--- src/rtl/all_eight_bits_set.sv ---
//------------------------------------------------------------------------------
// Module      : all_eight_bits_set
// Description : Registered all-set / any-set / popcount qualifier for a vector,
//               with a one-cycle pulse on the rising edge of the all-set flag.
// Revision    : 1.0 - initial release
//------------------------------------------------------------------------------
`default_nettype none

module all_eight_bits_set #(
    parameter int WIDTH = 8,
    parameter int CNT_W = 4
) (
    input  logic             clk,
    input  logic             rst_n,
    input  logic [WIDTH-1:0] in,
    output logic             all_set,
    output logic             any_set,
    output logic [CNT_W-1:0] set_count,
    output logic             all_set_rise
);

    logic             all_set_d,      all_set_q;
    logic             any_set_d,      any_set_q;
    logic [CNT_W-1:0] set_count_d,    set_count_q;
    logic             all_set_rise_d, all_set_rise_q;

    always_comb begin
        all_set_d   = &in;
        any_set_d   = |in;
        set_count_d = '0;
        for (int i = 0; i < WIDTH; i++) begin
            set_count_d = set_count_d + CNT_W'(in[i]);
        end
        // Compare against the registered flag so a held all-ones input pulses once.
        all_set_rise_d = all_set_d & ~all_set_q;
    end

    always_ff @(posedge clk) begin
        if (!rst_n) begin
            all_set_q      <= 1'b0;
            any_set_q      <= 1'b0;
            set_count_q    <= '0;
            all_set_rise_q <= 1'b0;
        end else begin
            all_set_q      <= all_set_d;
            any_set_q      <= any_set_d;
            set_count_q    <= set_count_d;
            all_set_rise_q <= all_set_rise_d;
        end
    end

    assign all_set      = all_set_q;
    assign any_set      = any_set_q;
    assign set_count    = set_count_q;
    assign all_set_rise = all_set_rise_q;

endmodule

`default_nettype wire

--- config.mk ---
export PLATFORM = ihp-sg13g2
export DESIGN_NAME = all_eight_bits_set
export DESIGN_NICKNAME = d
export VERILOG_FILES = /design/src/rtl/all_eight_bits_set.sv
export SDC_FILE = /design/constraint.sdc
export NUM_CORES = 1
export LEC_CHECK = 0
export ABC_AREA = 1
export BUFFER_PORTS_ARGS = -buffer_cell sg13g2_buf_2
export CAP_MARGIN = 0
export CORE_AREA = 18 18 81 84
export DETAILED_ROUTE_END_ITERATION = 12
export DIE_AREA = 0 0 99 102
export PLACE_DENSITY = 0.47
export SLEW_MARGIN = 20
export SYNTH_ARGS = -nofsm -noshare
export SYNTH_HDL_FRONTEND = slang
export SYNTH_SLANG_ARGS = --single-unit
--- constraint.sdc ---
create_clock -name clk -period 1.2 [get_ports clk]
set_input_delay 0.06 -clock clk [delete_from_list [all_inputs] [get_ports clk]]
set_output_delay 0.06 -clock clk [all_outputs]
set_load 0.02 [all_outputs]
==> results_dict.tcl, run 1 <==
set metrics [dict create \
    wl_metal3_um 618 \
    regToRegEndpoint "all_set_rise" \
    max_freq_mhz 907 \
    dieWidth_um 99 \
    insertedDiodeCount 0 \
    worstPathArrival_ns 1.12 \
    clock_latency_ns 0.14 \
    crit_path_max_fanout 3 \
    holdPathStages 3 \
    placedInstanceArea_um2 987 \
    skew_ns 0.0000160 \
    gp_congestion 0.493 \
    viasPerCell 4.39 \
    worstPathCellList "buf_16, inv_4, nand2_2, nand3_1, buf_1, buf_1, buf_1, buf_1, buf_1, nand2_1, inv_2, nor2_2, buf_1, nand3_1, nor3_2" \
    dr.pass1.iters 4 \
    post_drt_wl_per_cell_um 15.3 \
    initial_utilization 0.190 \
    ir_drop_uv 1310 \
    final_nets 109 \
    min_path_type "in2reg" \
    grt_pass1_wl_um 2320 \
    drtIter0Drc 35 \
    die_y_um 102 \
    drive_above_1_share 0.371 \
    power.leakage_nw 183 \
    dp.final_hpwl_um 1160 \
    worst-setup-path-type "in2reg" \
    path_clk_slew_ns 0.03 \
    reg2reg_slack_ns 0.82 \
    port_buffers 16 \
    io-pin-count 17 \
    drv_slew 0 \
    cp-start-kind "input pin" \
    hold_viol 0 \
    dpl.cell_count 87 \
    final_cell_mix "buf_2, buf_1, nand2_1" \
    synth_warnings 1 \
    clkSinkCount 6 \
    tns_ns 0 \
    antenna_found_initial 0 \
    r2r_cells 1 \
    syn_to_final_growth_pct 52.0 \
    grt_usage 0.0214 \
    htree_levels 1 \
    drt-metal2-wl_um 831 \
    row_count 17 \
    grt_overflow_total 0 \
    fanout_violations 0 \
    cpPeakStageDelay_ns 0.14 \
    route.detailed.drc 0 \
    ant_nets 0 \
    hold_end "set_count[2]" \
    dr_total_vias 426 \
    grt_max_degree 6 \
    period_share 0.919 \
    outcome "finished, final reports clean" \
    clockBufferDepth 2 \
    worst_hold_slack_ns 0.0783 \
    cts_buffers 3 \
    max_cap_viol_count 0 \
    final_cell_count_no_fill 97 \
    min_period_ns 1.10 \
    wl_um 1480 \
    ys_ff_latch 6 \
    critPathSlowestCell "nand3_1" \
    rr_startpoint "all_set" \
    slew_headroom 0.944 \
    final_area_mm2 0.00116 \
    holdBufCountCts 0 \
    hp-start "rst_n" \
    core_area_mm2 0.00401 \
    cp.required_ns 1.22 \
    taps 0 \
    syn_inst 60 \
    dp_slack_ns -0.0141 \
    syn_area_per_cell_um2 12.7 \
    worstMarginPinSlew_ns 0.139 \
    setup_violations 0 \
    power.density_mw_per_mm2 453 \
    synth_cell_types 20 \
    syn-cell-area_um2 760 \
    dieArea_mm2 0.0101 \
    tritoncts "built" \
    rsz0062_at_grt "true" \
    mostFrequentLayoutCell "buf_2" \
    filler_cell_count 289 \
    end_kind "flop" \
    root_buffer "buf_2" \
    crit_top_cell "buf_1" \
    grt_pass1_vias 430 \
    wl_metal4_um 33 \
    worst_slack_ns 0.0970 \
    ys_seq_area_frac 0.387 \
]
-- logic make-up after synthesis --
family,after synthesis,share of synthesized area
AO/OA/AOI/OAI,5,0.0668
XOR/XNOR,2,0.0382
buffers and inverters,13,0.105
flip-flops,6,0.387
other,1,0.00955
AND/OR/NAND/NOR,33,0.394
-- per-stage QoR --
| stage | total power, mW | util |
|---|---|---|
| 5_1_grt | 0.559 | 0.288 |
| 4_1_cts | 0.505 | 0.253 |
| 2_1_floorplan | 0.371 | - |
| 3_3_place_gp | 0.413 | 0.246 |
| 3_5_place_dp | 0.414 | 0.246 |
| 6_report | 0.524 | 0.288 |
-- synth_stat cells --
library cell	number	area, um^2
inv_1	10	54.4
nand2_1	10	72.6
dfrbpq_1	6	294
nand3_1	6	54.4
nand2_2	5	54.4
nor2_1	5	36.3
a21oi_1	3	27.2
nor3_1	2	18.1
xnor2_1	2	29.0
a21oi_2	1	14.5
and2_1	1	9.07
buf_1	1	7.26
inv_2	1	7.26
inv_4	1	10.9
nand2b_2	1	14.5
nor2b_2	1	12.7
nor3_2	1	16.3
nor4_1	1	10.9
o21ai_1	1	9.07
tiehi	1	7.26
-- cell type report --
type	count	area, um^2	share of cell area
multi-input combinational	40	390	0.338
timing repair buffer	30	321	0.278
sequential	6	294	0.254
inverter	12	79.8	0.0691
tie	6	43.5	0.0377
clock buffer	3	27.2	0.0235
-- layer usage --
metal   up-vias  share of wire  GRT usage
Metal2      162           0.56     0.0555
Metal1      256              -          -
Metal5        -              0          0
Metal3        8           0.42     0.0323
Metal4        0          0.022          0
-- critical path, delay by kind of cell --
family,cells,cell delay (ns)
buffers and inverters,9,0.54
and+or+nand+nor,6,0.53
-- where the power goes --
part / internal (mW) / switching, mW
Combinational: 0.0685 / 0.0718
Clock: 0.0489 / 0.0412
Sequential: 0.291 / 0.00232
Total: 0.408 / 0.115
-- sequential cells by signal (all words and copies together) (netlist names) --
signal	flops
set_count	3
all_set_rise	1
all_set	1
any_set	1
-- worst max path at each step --
stage / slack [ns] / cells after the start / start / to
2_1_floorplan: 0.14 / 12 / in[0] / all_set_rise
3_3_place_gp: -0.01 / 13 / in[1] / all_set_rise
3_5_place_dp: -0.01 / 14 / in[1] / set_count[1]
4_1_cts: 0.13 / 13 / in[1] / all_set_rise
5_1_grt: -0.04 / 13 / in[0] / all_set_rise
6_report: 0.1 / 15 / in[0] / all_set_rise
-- what timing repair did --
action                     in CTS  in global routing
resized for setup               0                 10
setup buffers                   0                  7
setup endpoints to repair       0                  4
No activity file was read; power rests on OpenSTA's default activity.
==> inputs of run 2 (changes only) <==
Settings changed: BUFFER_PORTS_ARGS -buffer_cell sg13g2_buf_2 to not set, DONT_BUFFER_PORTS set to 1, PLACE_DENSITY 0.47 to 0.42.
==> results_dict.tcl, run 2 (synthesis results as in run 1) <==
set metrics [dict create \
    outcome "finished, final reports clean" \
    slew_headroom 0.918 \
    final_cell_mix "inv_1, nand2_1, nand3_1, dfrbpq_1, tiehi" \
    grt_usage 0.0188 \
    port_buffers 0 \
    min_period_ns 0.998 \
    worst_hold_slack_ns 0.0241 \
    end_kind "flop" \
    worst-setup-path-type "in2reg" \
    row_count 17 \
    dpl.cell_count 65 \
    hold_end "set_count[0]" \
    crit_path_max_fanout 3 \
    total_power_mw 0.473 \
    reg2reg_slack_ns 0.68 \
    wl_um 1200 \
    dr.pass1.iters 2 \
    viasPerCell 4.72 \
    largest_reg_flops 3 \
    worstPathArrival_ns 1.02 \
    r2r_cells 1 \
    p_seq_frac 0.646 \
    ant_nets 0 \
    dr_total_vias 326 \
    regToRegEndpoint "all_set_rise" \
    final_nets 81 \
    fin_util 0.210 \
    worstMarginPinSlew_ns 0.207 \
    insertedDiodeCount 0 \
    power.density_mw_per_mm2 563 \
    syn_to_final_growth_pct 10.5 \
    dieArea_mm2 0.0101 \
    power.share.switching 0.213 \
    taps 0 \
    grt_overflow_total 0 \
    root_buffer "buf_2" \
    clockPowerShare 0.196 \
    gp_congestion 0.514 \
    path_clk_slew_ns 0.04 \
    cts_buffers 3 \
    cp.required_ns 1.22 \
    ir_drop_uv 2500 \
    max_freq_mhz 1000 \
    max_cap_viol_count 0 \
    antenna_found_initial 0 \
    p_switching_mw 0.101 \
    tritoncts "built" \
    dp.final_hpwl_um 1060 \
    drtIter0Drc 20 \
    htree_levels 1 \
    pwr-share-comb 0.158 \
    setup_violations 0 \
    tns_ns 0 \
    power.leakage_nw 200 \
    skew_ns 0.00000279 \
    placedInstanceArea_um2 797 \
    p_int_mw 0.372 \
    initial_utilization 0.190 \
    rsz0062_at_grt "false" \
    postCtsSetupRepairBufs 0 \
    cp-start-kind "input pin" \
    grt_pass1_wl_um 1970 \
    route.detailed.drc 0 \
    final_cell_count_no_fill 69 \
    post_drt_wl_per_cell_um 17.4 \
    holdPathStages 2 \
    die_y_um 102 \
    drv_slew 0 \
    hp-start "in[2]" \
    filler_cell_count 292 \
    fanout_violations 0 \
    core_area_mm2 0.00401 \
    dieWidth_um 99 \
    dp_slack_ns 0.0402 \
    min_path_type "in2reg" \
    final_area_um2 840 \
    clock_latency_ns 0.14 \
    clockBufferDepth 2 \
    drive_above_1_share 0.203 \
    clkSinkCount 6 \
    grt_max_degree 6 \
    io-pin-count 17 \
    rr_startpoint "all_set" \
    hold_viol 0 \
    grt_pass1_vias 335 \
    worst_slack_ns 0.202 \
    period_share 0.832 \
]
[run 2: cell count changes in the layout (fill, tap and decap cells not counted), sizes merged]
cell / previous run / this run
dlygate4sd3: 0 / 1
buf: 33 / 4
[run 2: power groups by stage]
stage	clock (mW)	sequential, mW	combinational, mW
global placement	0	0.309	0.0724
floorplan	0	0.306	0.0641
detailed placement	0	0.309	0.0733
finish	0.0928	0.305	0.0746
CTS	0.0939	0.307	0.0755
global route	0.101	0.307	0.0871
[run 2: timing repair]
action,CTS,global route
endpoints found under the setup margin,0,0
endpoints found under the hold margin,1,0
hold buffers,1,0
resized for setup,0,0
[run 2: worst max-delay path by stage]
| stage | from | endpoint | slack [ns] |
|---|---|---|---|
| floorplan | in[0] | all_set_rise | 0.14 |
| global placement | in[0] | set_count[2] | 0.06 |
| detailed placement | in[0] | all_set_rise | 0.04 |
| CTS | in[0] | all_set_rise | 0.19 |
| global route | in[1] | set_count[2] | 0.05 |
| finish | in[0] | all_set_rise | 0.20 |
[run 2: layout make-up]
type                    instances  area, um^2  area share
clock buffers                   3        27.2      0.0324
tie cells                       6        43.5      0.0518
multi-input cells              40         379       0.451
inverters                      12        72.6      0.0864
flip-flops and latches          6         294       0.350
repair buffers                  2        23.6      0.0281
[run 2: layer usage]
layer   GRT usage  routed length [um]  part of all wire
Metal2     0.0475                 657              0.55
Metal3     0.0294                 544              0.45
Metal4          0                   0                 0
Metal5          0                   0                 0
[run 2: worst max-delay path, cell delays in order]
cell and delay [ns]:
inv_2 0.02, nand2_2 0.03, nand3_1 0.11, nand3_1 0.10, nand3_1 0.13, nand2_1 0.08, nand2_2 0.07, nand3_1 0.07
nand2_2 0.06, nor2b_2 0.05, nand3_1 0.15, nor3_2 0.09
